## src/rtl/gcd_stein_if.sv

```systemverilog
// Request/response bundle for the gcd_stein accelerator.
// bus.o_cycles exists only when GCD_CYCLES_EN is defined.
interface gcd_stein_if #(
  parameter int WIDTH = 32
);
  logic             i_start;
  logic [WIDTH-1:0] i_a;
  logic [WIDTH-1:0] i_b;
  logic             o_busy;
  logic             o_valid;
  logic [WIDTH-1:0] o_result;
  logic             o_coprime;
`ifdef GCD_CYCLES_EN
  logic [WIDTH-1:0] o_cycles;
`endif

  modport master (
    output i_start, i_a, i_b,
    input  o_busy, o_valid, o_result, o_coprime
`ifdef GCD_CYCLES_EN
    , o_cycles
`endif
  );

  modport slave (
    input  i_start, i_a, i_b,
    output o_busy, o_valid, o_result, o_coprime
`ifdef GCD_CYCLES_EN
    , o_cycles
`endif
  );
endinterface

```

## src/rtl/gcd_stein.sv

```systemverilog
// Iterative binary (Stein) GCD unit with start/busy/valid handshake.
// Define GCD_CYCLES_EN to expose the per-request step counter on bus.o_cycles.
//
// state | meaning
// IDLE  | waiting for start; result/valid of last request held
// CALC  | one Stein reduction step per cycle
// DONE  | result captured; valid rises on the transition back to IDLE
module gcd_stein #(
  parameter int WIDTH = 32
) (
  input logic       clk,
  input logic       reset,
  gcd_stein_if.slave bus
);

  localparam int KW = $clog2(WIDTH) + 1;

  typedef enum logic [1:0] {
    S_IDLE = 2'd0,
    S_CALC = 2'd1,
    S_DONE = 2'd2
  } state_t;

  state_t           r_state;
  state_t           w_next_state;
  logic             w_busy;

  logic [WIDTH-1:0] r_x;
  logic [WIDTH-1:0] r_y;
  logic [KW-1:0]    r_k;
  logic [WIDTH-1:0] r_result;
  logic             r_valid;

  logic             w_accept;
  logic             w_x_zero;
  logic             w_y_zero;
  logic             w_x_even;
  logic             w_y_even;
  logic             w_x_ge_y;
  logic [WIDTH-1:0] w_x_minus_y;
  logic [WIDTH-1:0] w_y_minus_x;

  assign w_accept    = (r_state == S_IDLE) && bus.i_start;
  assign w_x_zero    = (r_x == '0);
  assign w_y_zero    = (r_y == '0);
  assign w_x_even    = ~r_x[0];
  assign w_y_even    = ~r_y[0];
  assign w_x_ge_y    = (r_x >= r_y);
  assign w_x_minus_y = r_x - r_y;
  assign w_y_minus_x = r_y - r_x;

  always_ff @(posedge clk or posedge reset) begin
    if (reset) r_state <= S_IDLE;
    else       r_state <= w_next_state;
  end

  always_comb begin
    w_next_state = r_state;
    case (r_state)
      S_IDLE:  if (bus.i_start) w_next_state = S_CALC;
      S_CALC:  if (w_x_zero || w_y_zero) w_next_state = S_DONE;
      S_DONE:  w_next_state = S_IDLE;
      default: w_next_state = S_IDLE;
    endcase
  end

  // DONE still counts as busy so a start coinciding with the return to IDLE is dropped.
  always_comb begin
    w_busy = (r_state != S_IDLE);
  end

  always_ff @(posedge clk or posedge reset) begin
    if (reset) begin
      r_x      <= '0;
      r_y      <= '0;
      r_k      <= '0;
      r_result <= '0;
      r_valid  <= 1'b0;
    end else begin
      case (r_state)
        S_IDLE: begin
          if (bus.i_start) begin
            r_x     <= bus.i_a;
            r_y     <= bus.i_b;
            r_k     <= '0;
            r_valid <= 1'b0;
          end
        end
        S_CALC: begin
          // gcd <= max(A,B), so the final shift by k cannot overflow.
          if (w_x_zero) begin
            r_result <= r_y << r_k;
          end else if (w_y_zero) begin
            r_result <= r_x << r_k;
          end else if (w_x_even && w_y_even) begin
            r_x <= r_x >> 1;
            r_y <= r_y >> 1;
            r_k <= r_k + KW'(1);
          end else if (w_x_even) begin
            r_x <= r_x >> 1;
          end else if (w_y_even) begin
            r_y <= r_y >> 1;
          end else if (w_x_ge_y) begin
            r_x <= w_x_minus_y >> 1;
          end else begin
            r_y <= w_y_minus_x >> 1;
          end
        end
        S_DONE: begin
          r_valid <= 1'b1;
        end
        default: ;
      endcase
    end
  end

`ifdef GCD_CYCLES_EN
  logic [WIDTH-1:0] r_cycles;

  always_ff @(posedge clk or posedge reset) begin
    if (reset)                  r_cycles <= '0;
    else if (w_accept)          r_cycles <= '0;
    else if (r_state == S_CALC) r_cycles <= r_cycles + WIDTH'(1);
  end

  assign bus.o_cycles = r_cycles;
`endif

  assign bus.o_busy    = w_busy;
  assign bus.o_valid   = r_valid;
  assign bus.o_result  = r_result;
  assign bus.o_coprime = r_valid && (r_result == WIDTH'(1));

endmodule

```

## src/flat_wrapper.sv

```systemverilog
// flat-port wrapper written by rule: the top's interface ports become plain ports
module gcd_stein_flat 
#(
  parameter int WIDTH = 32
)
  (clk, reset, bus_i_start, bus_i_a, bus_i_b, bus_o_busy, bus_o_valid, bus_o_result, bus_o_coprime);
  gcd_stein_if #(.WIDTH(WIDTH)) bus_i ();
  input logic clk;
  input logic reset;
  input wire logic [$bits(bus_i.i_start)-1:0] bus_i_start;
  input wire logic [$bits(bus_i.i_a)-1:0] bus_i_a;
  input wire logic [$bits(bus_i.i_b)-1:0] bus_i_b;
  output wire logic [$bits(bus_i.o_busy)-1:0] bus_o_busy;
  output wire logic [$bits(bus_i.o_valid)-1:0] bus_o_valid;
  output wire logic [$bits(bus_i.o_result)-1:0] bus_o_result;
  output wire logic [$bits(bus_i.o_coprime)-1:0] bus_o_coprime;
  assign bus_i.i_start = bus_i_start;
  assign bus_i.i_a = bus_i_a;
  assign bus_i.i_b = bus_i_b;
  assign bus_o_busy = bus_i.o_busy;
  assign bus_o_valid = bus_i.o_valid;
  assign bus_o_result = bus_i.o_result;
  assign bus_o_coprime = bus_i.o_coprime;
  gcd_stein #(.WIDTH(WIDTH)) u_core (.clk(clk), .reset(reset), .bus(bus_i));
endmodule
```

## config.mk

```make
export PLATFORM = ihp-sg13g2
export DESIGN_NAME = gcd_stein_flat
export DESIGN_NICKNAME = d
export VERILOG_FILES = /design/src/rtl/gcd_stein_if.sv /design/src/rtl/gcd_stein.sv /design/src/flat_wrapper.sv
export SDC_FILE = /design/constraint.sdc
export NUM_CORES = 1
export LEC_CHECK = 0
export BUFFER_PORTS_ARGS = -buffer_cell sg13g2_buf_2
export CORE_ASPECT_RATIO = 0.8
export CORE_MARGIN = 22
export CORE_UTILIZATION = 43
export CTS_BUF_LIST = sg13g2_buf_8
export CTS_CLUSTER_SIZE = 8
export DETAILED_ROUTE_END_ITERATION = 8
export MAX_ROUTING_LAYER = Metal4
export PLACE_DENSITY_LB_ADDON = 0.1
export SKIP_LAST_GASP = 1
export SLEW_MARGIN = 20
export SYNTH_ARGS = -nofsm -noshare
export SYNTH_HDL_FRONTEND = slang
export SYNTH_SLANG_ARGS = --single-unit
```

## constraint.sdc

```tcl
create_clock -name clk -period 2.8 [get_ports clk]
set_input_delay 0.56 -clock clk [delete_from_list [all_inputs] [get_ports clk]]
set_output_delay 0.56 -clock clk [all_outputs]
set_load 0.02 [all_outputs]
```

==> results of run 1 <==
metrics by stage:
stage	utilization	area, sq um	instances
floorplan	-	20400	1608
global placement	0.442	20800	1702
detailed placement	0.442	20800	1702
CTS	0.452	21200	1726
global route	0.455	21300	1740
finish	0.455	21300	1740
final cells by class:
type | instances | area share
clock inverters | 7 | 0.00179
inverters | 64 | 0.0164
clock buffers | 17 | 0.0188
flip-flops and latches | 105 | 0.241
multi-input cells | 1234 | 0.603
repair buffers | 313 | 0.119
sequential cells by signal (all words and copies together), names as in the netlist:
| name | cells |
|---|---|
| u_core.r_y | 32 |
| u_core.bus.o_valid | 1 |
| u_core.r_x | 32 |
| u_core.r_state | 2 |
| u_core.r_k | 6 |
| u_core.bus.o_result | 32 |
worst min-delay path by stage:
stage | startpoint | endpoint | slack (ps) | depth (start not counted)
after global placement | u_core.bus.o_result[7]$_DFFE_PP0P_ | u_core.bus.o_result[7]$_DFFE_PP0P_ | 290 | 2
after detailed placement | u_core.bus.o_result[5]$_DFFE_PP0P_ | u_core.bus.o_result[5]$_DFFE_PP0P_ | 290 | 2
final | u_core.bus.o_result[5]$_DFFE_PP0P_ | u_core.bus.o_result[5]$_DFFE_PP0P_ | 300 | 2
after global routing | u_core.bus.o_result[7]$_DFFE_PP0P_ | u_core.bus.o_result[7]$_DFFE_PP0P_ | 310 | 2
after floorplan | u_core.bus.o_result[13]$_DFFE_PP0P_ | u_core.bus.o_result[13]$_DFFE_PP0P_ | 330 | 2
after CTS | u_core.bus.o_result[5]$_DFFE_PP0P_ | u_core.bus.o_result[5]$_DFFE_PP0P_ | 300 | 2
per-layer routing:
layer	wire (um)	vias up
Metal1	-	5891
Metal4	2290	0
Metal3	30100	340
Metal2	26500	5721
Metal5	0	-
kinds of logic (layout without fill, tap and decap cells):
family                    count (synthesis)  after routing  share of synthesized area
and+or+nand+nor                         626            626                      0.269
AOI/OAI and AO/OA                       434            434                      0.214
xor gates and xnor gates                 75             75                     0.0532
muxes                                    99             99                     0.0927
buffers and inverters                   269            401                      0.120
DFF                                     105            105                      0.252
synth_stat cells, drive strengths merged (31+ instances only):
library cell / n / share of area
buf: 205 / 0.10
xnor2: 58 / 0.041
nor2b: 50 / 0.023
nor3: 38 / 0.018
inv: 64 / 0.017
nand2: 158 / 0.056
nand3: 44 / 0.020
a221oi: 48 / 0.034
o21ai: 198 / 0.088
nand2b: 62 / 0.028
mux2: 94 / 0.083
dfrbpq: 105 / 0.25
a22oi: 31 / 0.016
a21o: 32 / 0.020
nor2: 129 / 0.047
nor4: 39 / 0.022
a21oi: 125 / 0.056
what timing repair did:
item | in CTS | in global routing
gates resized for setup | 0 | 8
setup buffers | 0 | 14
setup endpoints to repair | 0 | 50
worst min-delay path, stage by stage (launching register included):
cell and delay, ps:
dfrbpq_1 190, nand2_1 40, o21ai_1 40
==> tab_implementation.tex, run 1 <==
\begin{tabular}{lr}
\hline
Metric & Value \\
\hline
\multicolumn{2}{l}{\textbf{Run status}} \\
\quad Result of the run & finished, violations left \\
\quad Violated checks & fanout limit \\
\multicolumn{2}{l}{\textbf{Clocking}} \\
\quad Clock latency at the later pin of the worst-skew pair & 250 ps \\
\quad H-tree levels & 4 \\
\quad Post-cts hold buffer count & 0 \\
\quad Clock transition at path regs & 40 ps \\
\quad Buffers from clock root to sink, at most & 2 \\
\quad Clock sink count & 105 \\
\quad Clock tree from TritonCTS & done \\
\quad Clock buffer count from CTS & 17 \\
\quad CTS root buffer & buf\_8 \\
\multicolumn{2}{l}{\textbf{Critical path}} \\
\quad Arrival time of data at the critical path endpoint & 2760 ps \\
\quad Endpoint of the most critical register-to-register path & u\_core.r\_x[29]\$\_DFFE\_PP0P\_ \\
\quad Start point of the critical path & u\_core.r\_x[16]\$\_DFFE\_PP0P\_ \\
\quad Critical path startpoint category & flip-flop \\
\quad Class of the most critical setup path & flip-flop to flip-flop \\
\quad Worst setup path endpoint & u\_core.r\_x[29]\$\_DFFE\_PP0P\_ \\
\quad Nature of the critical path endpoint & flip-flop \\
\quad Crit path top cell by count & buf\_1 \\
\quad Number of cells on the critical path & 13 \\
\quad Critical path peak fanout & 7 \\
\quad Cell type of the slowest stage on the worst timing path & dfrbpq\_1 \\
\quad Cell Chain, Critical Path & nand2b\_1, nand4\_1, nor2\_2, nor2b\_1, a221oi\_1, buf\_1, and4\_1, nor3\_2, and2\_2, o21ai\_1, buf\_1, buf\_1, a221oi\_1 \\
\quad Data required time of the critical path & 2890 ps \\
\quad Cell class contributing the biggest share of worst-path delay & simple AND/OR/NAND/NOR gates \\
\quad Startpoint of the lowest-slack register-to-register path & u\_core.r\_x[16]\$\_DFFE\_PP0P\_ \\
\quad Buf+Inv Stages, Crit Path & 3 \\
\quad Largest stage delay, worst path & 300 ps \\
\quad Depth of the worst register-to-register path & 13 \\
\quad Setup slack on the worst flop-to-flop path & 130 ps \\
\multicolumn{2}{l}{\textbf{Global route}} \\
\quad Largest net degree at the start of global routing & 17 \\
\quad Busiest layer in global routing & Metal2 \\
\quad Total global-route track usage & 0.153 \\
\quad Metal4 track demand over resource in global routing & 0.00293 \\
\quad GRT Metal2 Usage & 0.237 \\
\quad Number of antenna violations at the first check in global routing & 0 \\
\quad Wire length of the first global-routing pass & 87500 um \\
\quad Global route total overflow & 0 \\
\quad Vias in the first global route & 12200 \\
\quad Metal3 track utilization from global routing & 0.206 \\
\multicolumn{2}{l}{\textbf{Synthesis}} \\
\quad Number of standard cells after synthesis & 1608 \\
\quad Syn Nets & 1675 \\
\quad Main synth FF type & dfrbpq\_1 \\
\quad Netlist area before placement & 0.0204 sq mm \\
\quad Synth Warn \# & 1 \\
\quad Sequential-to-total area share from yosys stat & 0.252 \\
\quad Count of distinct cell types in the synthesized netlist & 38 \\
\quad Average footprint of a synthesized cell & 12.7 sq um \\
\quad FF+latch count, synth & 105 \\
\multicolumn{2}{l}{\textbf{Die}} \\
\quad Die Span X & 288 um \\
\quad I/O pin count & 102 \\
\quad Effective utilization at floorplan & 0.436 \\
\quad Core Rows & 51 \\
\quad Placeable core region & 0.0469 sq mm \\
\quad Number of tap cells inserted & 0 \\
\quad Die height & 239 um \\
\quad Die Footprint & 0.0688 sq mm \\
\multicolumn{2}{l}{\textbf{Drt}} \\
\quad Drt initial violations & 802 \\
\quad Total number of vias & 12000 \\
\quad First-pass DRT Iterations & 5 \\
\quad Per-cell via count in the routed design & 6.87 \\
\quad Total wire length & 58900 um \\
\quad WL per Instance & 33.9 um \\
\quad Remaining routing DRC violations & 0 \\
\quad Remaining antenna violation count after routing & 0 \\
\multicolumn{2}{l}{\textbf{Timing}} \\
\quad Crit share post-route & 0.952 \\
\quad Max-slew violations & 0 \\
\quad Count of final setup violators & 0 \\
\quad Worst setup skew after layout & 12.3 ps \\
\quad Final critical-path required period & 2670 ps \\
\quad Pin slew with the least headroom to its limit & 807 ps \\
\quad Worst hold slack across all endpoints & 298 ps \\
\quad Number of hold-slack violations in the final timing report & 0 \\
\quad Setup TNS & 0 ps \\
\quad Timing-limited maximum frequency & 0.375 GHz \\
\quad Setup repair after global routing missed its margin & no \\
\quad Number of max-fanout violations in the final report & 1 \\
\quad Headroom to the max-slew limit & 0.678 \\
\quad Slack of the critical path & 134 ps \\
\multicolumn{2}{l}{\textbf{Layout}} \\
\quad NumNets Final & 1802 \\
\quad Multi-input combinational cell area & 0.0129 sq mm \\
\quad Fraction of layout cells with a size suffix above 1 & 0.0885 \\
\quad Layout overhead on the synthesized area & 4.38\% \\
\quad Commonest cells after routing, fill and taps aside & o21ai\_1, buf\_1, nand2\_1, nor2\_1, a21oi\_1 \\
\quad Sequential standard cell area & 0.00514 sq mm \\
\quad FILL cells & 3036 \\
\quad Number of antenna cells inserted & 0 \\
\quad Commonest non-fill, non-tap cell in the layout & o21ai\_1 \\
\multicolumn{2}{l}{\textbf{Worst hold path}} \\
\quad Hold Path Class & flip-flop to flip-flop \\
\multicolumn{2}{l}{\textbf{Placement}} \\
\quad Detailed-placement wirelength estimate & 48200 um \\
\quad Placer Congestion & 0.682 \\
\quad Port bufs & 101 \\
\quad Worst setup timing slack at the placement stage & 64.0 ps \\
\multicolumn{2}{l}{\textbf{Job}} \\
\quad Max-cap viol count & 0 \\
\hline
\end{tabular}
Power of run 1 is not shown: default switching activity piles up to over one toggle a cycle in this logic, so the estimate is an artifact.
==> run 2: changes to the inputs <==
--- a/config.mk
+++ b/config.mk
@@ -8,7 +8,7 @@
 export BUFFER_PORTS_ARGS = -buffer_cell sg13g2_buf_2
 export CORE_ASPECT_RATIO = 0.8
 export CORE_MARGIN = 22
-export CORE_UTILIZATION = 43
+export CORE_UTILIZATION = 45
 export CTS_BUF_LIST = sg13g2_buf_8
 export CTS_CLUSTER_SIZE = 8
 export DETAILED_ROUTE_END_ITERATION = 8
==> run 2 against run 1 <==
Compared with the run above: the run still ends with fanout limit unresolved; utilization is 2.0 points higher; register-to-register slack hardly changed; via count is 1.0% lower; worst hold slack better by 4.7 ps; global-route usage is 0.50 points higher; worst setup slack better by 14 ps; count of clock-buffer cells in the layout stayed put; die area is 3.7% lower; non-clock buffer count is 2 lower; largest cell class unchanged.
==> tab_implementation.tex, run 2 (same netlist as run 1, synthesis figures left out) <==
\begin{tabular}{lr}
\hline
Metric & Value \\
\hline
\multicolumn{2}{l}{\textbf{Layout}} \\
\quad Layout overhead on the synthesized area & 4.52\% \\
\quad Commonest cells after routing, fill and taps aside & o21ai\_1, buf\_1, nand2\_1, nor2\_1, a21oi\_1 \\
\quad Commonest non-fill, non-tap cell in the layout & o21ai\_1 \\
\quad FILL cells & 2891 (-4.8\%) \\
\quad Final core area utilization & 0.475 (+0.0200) \\
\quad Number of antenna cells inserted & 0 (unchanged) \\
\quad Fraction of layout cells with a size suffix above 1 & 0.0938 (+0.00528) \\
\quad NumNets Final & 1800 (-0.11\%) \\
\multicolumn{2}{l}{\textbf{Global route}} \\
\quad Number of antenna violations at the first check in global routing & 0 (unchanged) \\
\quad GRT Metal2 Usage & 0.242 (+0.00517) \\
\quad Wire length of the first global-routing pass & 86600 um (-1.1\%) \\
\quad Total global-route track usage & 0.158 (+0.00502) \\
\quad Metal3 track utilization from global routing & 0.215 (+0.00864) \\
\quad Metal4 track demand over resource in global routing & 0.000658 (-0.00227) \\
\quad Busiest layer in global routing & Metal2 \\
\quad Global route total overflow & 0 (unchanged) \\
\quad Largest net degree at the start of global routing & 17 (unchanged) \\
\quad Vias in the first global route & 12300 (+0.95\%) \\
\multicolumn{2}{l}{\textbf{Critical path}} \\
\quad Cell Chain, Critical Path & buf\_1, nor4\_2, nand4\_1, nor2\_1, buf\_1, buf\_1, a21oi\_1, mux2\_1, mux2\_1, mux2\_1, mux2\_1, or2\_1, o21ai\_1, a22oi\_1, inv\_1 \\
\quad Cell class contributing the biggest share of worst-path delay & simple AND/OR/NAND/NOR gates \\
\quad Critical path startpoint category & flip-flop \\
\quad Critical path peak fanout & 8 (+1) \\
\quad Cell type of the slowest stage on the worst timing path & nand4\_1 \\
\quad Arrival time of data at the critical path endpoint & 2780 ps (+20 ps) \\
\quad Depth of the worst register-to-register path & 15 (+2) \\
\quad Class of the most critical setup path & flip-flop to flip-flop \\
\quad Crit path top cell by count & mux2\_1 \\
\quad Buf+Inv Stages, Crit Path & 4 (+1) \\
\quad Largest stage delay, worst path & 220 ps (-80 ps) \\
\quad Nature of the critical path endpoint & flip-flop \\
\quad Data required time of the critical path & 2930 ps (+40 ps) \\
\quad Number of cells on the critical path & 15 (+2) \\
\multicolumn{2}{l}{\textbf{Drt}} \\
\quad Total wire length & 58800 um (-0.24\%) \\
\quad Remaining routing DRC violations & 0 (unchanged) \\
\quad Drt initial violations & 616 (-23\%) \\
\quad Remaining antenna violation count after routing & 0 (unchanged) \\
\quad First-pass DRT Iterations & 4 (-1) \\
\quad Per-cell via count in the routed design & 6.81 (-0.88\%) \\
\quad WL per Instance & 33.8 um (-0.12\%) \\
\quad Total number of vias & 11800 (-1.0\%) \\
\multicolumn{2}{l}{\textbf{Die}} \\
\quad Die Footprint & 0.0662 sq mm (-3.7\%) \\
\quad Effective utilization at floorplan & 0.454 (+0.0186) \\
\quad Number of tap cells inserted & 0 (unchanged) \\
\quad Core Rows & 50 (-2.0\%) \\
\quad I/O pin count & 102 (unchanged) \\
\quad Placeable core region & 0.0450 sq mm (-4.1\%) \\
\quad Die Span X & 282 um (-1.9\%) \\
\quad Die height & 235 um (-1.8\%) \\
\multicolumn{2}{l}{\textbf{Timing}} \\
\quad Number of hold-slack violations in the final timing report & 0 (unchanged) \\
\quad Number of max-fanout violations in the final report & 1 (unchanged) \\
\quad Setup TNS & 0 ps (unchanged) \\
\quad Setup repair after global routing missed its margin & no \\
\quad Headroom to the max-slew limit & 0.726 (+0.0474) \\
\quad Crit share post-route & 0.947 (-0.00486) \\
\quad Max-slew violations & 0 (unchanged) \\
\quad Final critical-path required period & 2650 ps (-13.6 ps) \\
\quad Worst setup skew after layout & 11.1 ps (-1.23 ps) \\
\quad Count of final setup violators & 0 (unchanged) \\
\quad Pin slew with the least headroom to its limit & 688 ps (-119 ps) \\
\quad Timing-limited maximum frequency & 0.377 GHz (+0.51\%) \\
\multicolumn{2}{l}{\textbf{Clocking}} \\
\quad Clock tree from TritonCTS & done \\
\quad H-tree levels & 4 (unchanged) \\
\quad Clock transition at path regs & 40 ps (about the same) \\
\quad Buffers from clock root to sink, at most & 2 (unchanged) \\
\quad Clock buffer count from CTS & 17 (unchanged) \\
\quad Clock sink count & 105 (unchanged) \\
\quad CTS root buffer & buf\_8 \\
\quad Clock latency at the later pin of the worst-skew pair & 250 ps (about the same) \\
\multicolumn{2}{l}{\textbf{Placement}} \\
\quad Detailed-placement wirelength estimate & 47900 um (-0.68\%) \\
\quad Port bufs & 101 (unchanged) \\
\quad Placer Congestion & 0.661 (-3.1\%) \\
\multicolumn{2}{l}{\textbf{Job}} \\
\quad Max-cap viol count & 0 (unchanged) \\
\multicolumn{2}{l}{\textbf{Run status}} \\
\quad Violated checks & fanout limit \\
\quad Result of the run & finished, violations left \\
\multicolumn{2}{l}{\textbf{Worst hold path}} \\
\quad Cell depth of the worst hold path & 2 (unchanged) \\
\quad Hold Path Class & flip-flop to flip-flop \\
\hline
\end{tabular}
-- run 2: final cells by class --
| type | instances | area [sq um] | area share |
|---|---|---|---|
| Multi-Input combinational cell | 1234 | 12900 | 0.602 |
| Inverter | 64 | 350 | 0.0164 |
| Clock buffer | 17 | 401 | 0.0188 |
| Sequential cell | 105 | 5140 | 0.241 |
| Timing Repair Buffer | 311 | 2570 | 0.120 |
| Clock inverter | 7 | 38.1 | 0.00178 |
-- run 2: timing repair --
item / CTS / global route
resized for setup: 0 / 7
endpoints found under the setup margin: 0 / 53
setup buffers: 0 / 15
endpoints found under the hold margin: 0 / 0
hold buffers: 0 / 0
-- run 2: worst paths after layout --
path                                                startpoint                                  end  slack, ps
max in group asynchronous                                reset           u_core.r_x[28]$_DFFE_PP0P_       1390
min                        u_core.bus.o_result[25]$_DFFE_PP0P_  u_core.bus.o_result[25]$_DFFE_PP0P_        300
min reg2reg                u_core.bus.o_result[25]$_DFFE_PP0P_  u_core.bus.o_result[25]$_DFFE_PP0P_        300
max reg2reg                          u_core.r_x[8]$_DFFE_PP0P_  u_core.bus.o_result[28]$_DFFE_PP0P_        150
max                                  u_core.r_x[8]$_DFFE_PP0P_  u_core.bus.o_result[28]$_DFFE_PP0P_        150
min in group asynchronous                                reset           u_core.r_y[31]$_DFFE_PP0P_        720
-- run 2: worst min-delay path: stages (launching register included) --
cell and delay, ps:
dfrbpq_1 190, nand2_1 40, o21ai_1 40
-- run 2: through the flow --
step / setup WS, ps / instances / hold slack (ps) / cell area [sq um]
after floorplan: 227 / 1608 / 330 / 20400
after global placement: 204 / 1699 / 292 / 20700
after detailed placement: 178 / 1699 / 289 / 20700
after CTS: 146 / 1723 / 305 / 21200
after global routing: 5.40 / 1738 / 318 / 21400
final: 147 / 1738 / 303 / 21400
-- run 2: routing by layer --
metal / vias up / wire (um)
Metal2: 5617 / 26300
Metal1: 5891 / -
Metal3: 325 / 30500
Metal5: - / 0
Metal4: 0 / 1990
Power of run 2 is left out for the same reason.
==> run 3: changes to the inputs <==
--- a/config.mk
+++ b/config.mk
@@ -5,6 +5,7 @@
 export SDC_FILE = /design/constraint.sdc
 export NUM_CORES = 1
 export LEC_CHECK = 0
+export ABC_AREA = 1
 export BUFFER_PORTS_ARGS = -buffer_cell sg13g2_buf_2
 export CORE_ASPECT_RATIO = 0.8
 export CORE_MARGIN = 22
==> constraint.sdc (replaced) <==
create_clock -name clk -period 2.8 [get_ports clk]
set_input_delay 0.28 -clock clk [delete_from_list [all_inputs] [get_ports clk]]
set_output_delay 0.28 -clock clk [all_outputs]
set_load 0.02 [all_outputs]
==> run 3 against run 2 <==
Compared with the run above: flip-flop and latch count stayed put; first-iteration DRC count is 14% lower; worst hold slack worse by 77 ps; cell count is 13% higher; via count is 2.2% higher; register-to-register slack better by 170 ps; the flow still finishes with violations (fanout limit); synthesized cell count is 15% higher; maximum frequency is 6.9% higher.
==> tab_implementation.tex, run 3 <==
\begin{tabular}{lr}
\hline
Metric & Value \\
\hline
\multicolumn{2}{l}{\textbf{Die}} \\
\quad I/O pin count & 102 (unchanged) \\
\quad Die Span X & 284 um (+0.63\%) \\
\quad Number of tap cells inserted & 0 (unchanged) \\
\quad Effective utilization at floorplan & 0.458 (+0.00312) \\
\quad Core Rows & 50 (unchanged) \\
\quad Die height & 236 um (+0.61\%) \\
\quad Placeable core region & 0.0454 sq mm (+0.81\%) \\
\quad Die Footprint & 0.0671 sq mm (+1.2\%) \\
\multicolumn{2}{l}{\textbf{Run status}} \\
\quad Result of the run & finished, violations left \\
\quad Violated checks & fanout limit \\
\multicolumn{2}{l}{\textbf{Drt}} \\
\quad WL per Instance & 29.2 um (-14\%) \\
\quad Per-cell via count in the routed design & 6.17 (-9.4\%) \\
\quad Total number of vias & 12100 (+2.2\%) \\
\quad Metal2 wire length & 24000 um (-8.7\%) \\
\quad Total wire length & 57300 um (-2.5\%) \\
\quad Routed wire length on Metal4 & 2390 um (+20\%) \\
\quad Drt initial violations & 527 (-14\%) \\
\quad Remaining routing DRC violations & 0 (unchanged) \\
\quad Wire length on Metal3 & 30900 um (+1.4\%) \\
\quad First-pass DRT Iterations & 5 (+1) \\
\quad Remaining antenna violation count after routing & 0 (unchanged) \\
\multicolumn{2}{l}{\textbf{Critical path}} \\
\quad Start point of the critical path & u\_core.r\_y[23]\$\_DFFE\_PP0P\_ \\
\quad Class of the most critical setup path & flip-flop to flip-flop \\
\quad Data required time of the critical path & 2930 ps (about the same) \\
\quad Cell Chain, Critical Path & inv\_2, nand2\_2, nand2\_2, nor2\_2, nand2\_2, inv\_2, nand2\_2, nor2\_2, nand2\_2, nand2\_2, nand2\_2, nand2\_2, nand2\_2, a21oi\_1, buf\_1, buf\_1, buf\_1, nand2\_1, a21oi\_1, nor3\_2, nor2\_2 \\
\quad Critical path peak fanout & 8 (unchanged) \\
\quad Worst setup path endpoint & u\_core.r\_x[7]\$\_DFFE\_PP0P\_ \\
\quad Largest stage delay, worst path & 270 ps (+50 ps) \\
\quad Cell type of the slowest stage on the worst timing path & buf\_1 \\
\quad Nature of the critical path endpoint & flip-flop \\
\quad Critical path startpoint category & flip-flop \\
\quad Startpoint of the lowest-slack register-to-register path & u\_core.r\_y[23]\$\_DFFE\_PP0P\_ \\
\quad Endpoint of the most critical register-to-register path & u\_core.r\_x[7]\$\_DFFE\_PP0P\_ \\
\quad Depth of the worst register-to-register path & 21 (+6) \\
\quad Crit path top cell by count & nand2\_2 \\
\quad Setup slack on the worst flop-to-flop path & 320 ps (+170 ps) \\
\quad Arrival time of data at the critical path endpoint & 2610 ps (-170 ps) \\
\multicolumn{2}{l}{\textbf{Synthesis}} \\
\quad Average footprint of a synthesized cell & 11.3 sq um (-11\%) \\
\quad FF+latch count, synth & 105 (unchanged) \\
\quad Area share of xor/xnor cells in the synthesized design & 0.0343 (-0.0190) \\
\quad Syn Nets & 1911 (+14\%) \\
\quad Cell types with the highest counts after synthesis & nand2\_1, a21oi\_1, nor2\_1, nand3\_1, inv\_1 \\
\quad Library cell occupying the most area in the post-synthesis netlist & dfrbpq\_1 \\
\quad Area fraction in and, or, nand and nor cells after synthesis & 0.399 (+0.131) \\
\quad Netlist area before placement & 0.0208 sq mm (+1.5\%) \\
\quad Largest cells by area after synthesis & dfrbpq\_1, nand2\_1, a21oi\_1 \\
\quad Main combinational cell family by area after synthesis & simple AND/OR/NAND/NOR gates \\
\quad Sequential-to-total area share from yosys stat & 0.248 (-0.00372) \\
\quad Fraction of post-synthesis cell area in the top cell type by area & 0.248 (-0.00372) \\
\quad Cell with the most instances after synthesis & nand2\_1 \\
\quad Number of standard cells after synthesis & 1844 (+15\%) \\
\quad Post-synthesis compound-gate area fraction & 0.164 (-0.0499) \\
\quad Mux contribution to synthesized area & 0 (-0.0927) \\
\quad Synth Warn \# & 1 (unchanged) \\
\quad Main synth FF type & dfrbpq\_1 \\
\quad Count of distinct cell types in the synthesized netlist & 35 (-7.9\%) \\
\multicolumn{2}{l}{\textbf{Timing}} \\
\quad Number of max-fanout violations in the final report & 1 (unchanged) \\
\quad Count of final setup violators & 0 (unchanged) \\
\quad Worst hold slack across all endpoints & 225 ps (-77.2 ps) \\
\quad Crit share post-route & 0.886 (-0.0613) \\
\quad Worst setup skew after layout & 9.21 ps (-1.87 ps) \\
\quad Slack of the critical path & 319 ps (+172 ps) \\
\quad Number of hold-slack violations in the final timing report & 0 (unchanged) \\
\quad Final critical-path required period & 2480 ps (-172 ps) \\
\quad Pin slew with the least headroom to its limit & 494 ps (-194 ps) \\
\quad Headroom to the max-slew limit & 0.803 (+0.0773) \\
\quad Timing-limited maximum frequency & 0.403 GHz (+6.9\%) \\
\quad Setup repair after global routing missed its margin & no \\
\quad Setup TNS & 0 ps (unchanged) \\
\quad Max-slew violations & 0 (unchanged) \\
\multicolumn{2}{l}{\textbf{Layout}} \\
\quad Fraction of layout cells with a size suffix above 1 & 0.163 (+0.0689) \\
\quad Layout overhead on the synthesized area & 1.86\% \\
\quad FILL cells & 3000 (+3.8\%) \\
\quad Sequential standard cell area & 0.00514 sq mm (unchanged) \\
\quad Commonest cells after routing, fill and taps aside & nand2\_1, a21oi\_1, nor2\_1, nand3\_1, inv\_1 \\
\quad Commonest non-fill, non-tap cell in the layout & nand2\_1 \\
\quad Multi-input combinational cell area & 0.0124 sq mm (-3.6\%) \\
\quad Number of antenna cells inserted & 0 (unchanged) \\
\quad NumNets Final & 2023 (+12\%) \\
\multicolumn{2}{l}{\textbf{Placement}} \\
\quad Port bufs & 101 (unchanged) \\
\quad Detailed-placement wirelength estimate & 48600 um (+1.4\%) \\
\quad Placer Congestion & 0.673 (+1.7\%) \\
\quad Worst setup timing slack at the placement stage & 348 ps (+170 ps) \\
\multicolumn{2}{l}{\textbf{Clocking}} \\
\quad Post-cts hold buffer count & 0 (unchanged) \\
\quad Clock transition at path regs & 40 ps (about the same) \\
\quad Clock sink count & 105 (unchanged) \\
\quad Buffers from clock root to sink, at most & 2 (unchanged) \\
\quad Clock latency at the later pin of the worst-skew pair & 250 ps (about the same) \\
\quad Post-cts gate resize count & 0 (unchanged) \\
\quad H-tree levels & 4 (unchanged) \\
\quad Clock buffer count from CTS & 17 (unchanged) \\
\quad Clock tree from TritonCTS & done \\
\quad CTS root buffer & buf\_8 \\
\quad Number of buffers added for setup after CTS & 0 (unchanged) \\
\multicolumn{2}{l}{\textbf{Global route}} \\
\quad Largest net degree at the start of global routing & 17 (unchanged) \\
\quad Number of antenna violations at the first check in global routing & 0 (unchanged) \\
\quad Total global-route track usage & 0.155 (-0.00309) \\
\quad Global route total overflow & 0 (unchanged) \\
\quad Wire length of the first global-routing pass & 86400 um (-0.21\%) \\
\quad Vias in the first global route & 12800 (+4.1\%) \\
\multicolumn{2}{l}{\textbf{Worst hold path}} \\
\quad Cell depth of the worst hold path & 3 (+1) \\
\quad Hold Path Class & input port to flip-flop \\
\quad Start point of the worst hold path & bus\_i\_b[31] \\
\multicolumn{2}{l}{\textbf{Job}} \\
\quad Max-cap viol count & 0 (unchanged) \\
\hline
\end{tabular}
[run 3: layout make-up]
type                    count  area share
clock inverters             7     0.00180
inverters                 201      0.0577
repair buffers            236      0.0914
multi-input cells        1395       0.587
flip-flops and latches    105       0.243
clock buffers              17      0.0190
[run 3: worst min-delay path by stage]
stage | endpoint | slack, ps
6_report | u_core.r_y[31]$_DFFE_PP0P_ | 230
5_1_grt | u_core.r_y[31]$_DFFE_PP0P_ | 220
4_1_cts | u_core.r_y[31]$_DFFE_PP0P_ | 200
3_5_place_dp | u_core.bus.o_valid$_DFFE_PP0P_ | 290
3_3_place_gp | u_core.bus.o_valid$_DFFE_PP0P_ | 280
2_1_floorplan | u_core.bus.o_valid$_DFFE_PP0P_ | 270
[run 3: routing by layer]
layer,GRT usage,share of wire
Metal5,-,0
Metal4,0.00312,0.042
Metal2,0.225,0.42
Metal3,0.218,0.54
[run 3: cells by family (layout without fill, tap and decap cells)]
family | Yosys count | after routing
flip-flops | 105 | 105
AO/OA/AOI/OAI | 361 | 361
AND/OR/NAND/NOR | 985 | 985
buffers and inverters | 344 | 461
XOR/XNOR | 49 | 49
[run 3: per-stage QoR]
stage               cells  area, sq um   util
floorplan            1844        20800      -
global placement     1937        20700  0.456
detailed placement   1937        20700  0.456
CTS                  1961        21100  0.466
global route         1961        21100  0.466
finish               1961        21100  0.466
[run 3: critical path, delay by kind of cell, from the launching register on]
family / cells / cell delay [ps]
buffers and inverters: 5 / 870
and+or+nand+nor: 14 / 1060
DFF: 1 / 250
AOI/OAI and AO/OA: 2 / 200
Power of run 3 is left out for the same reason.
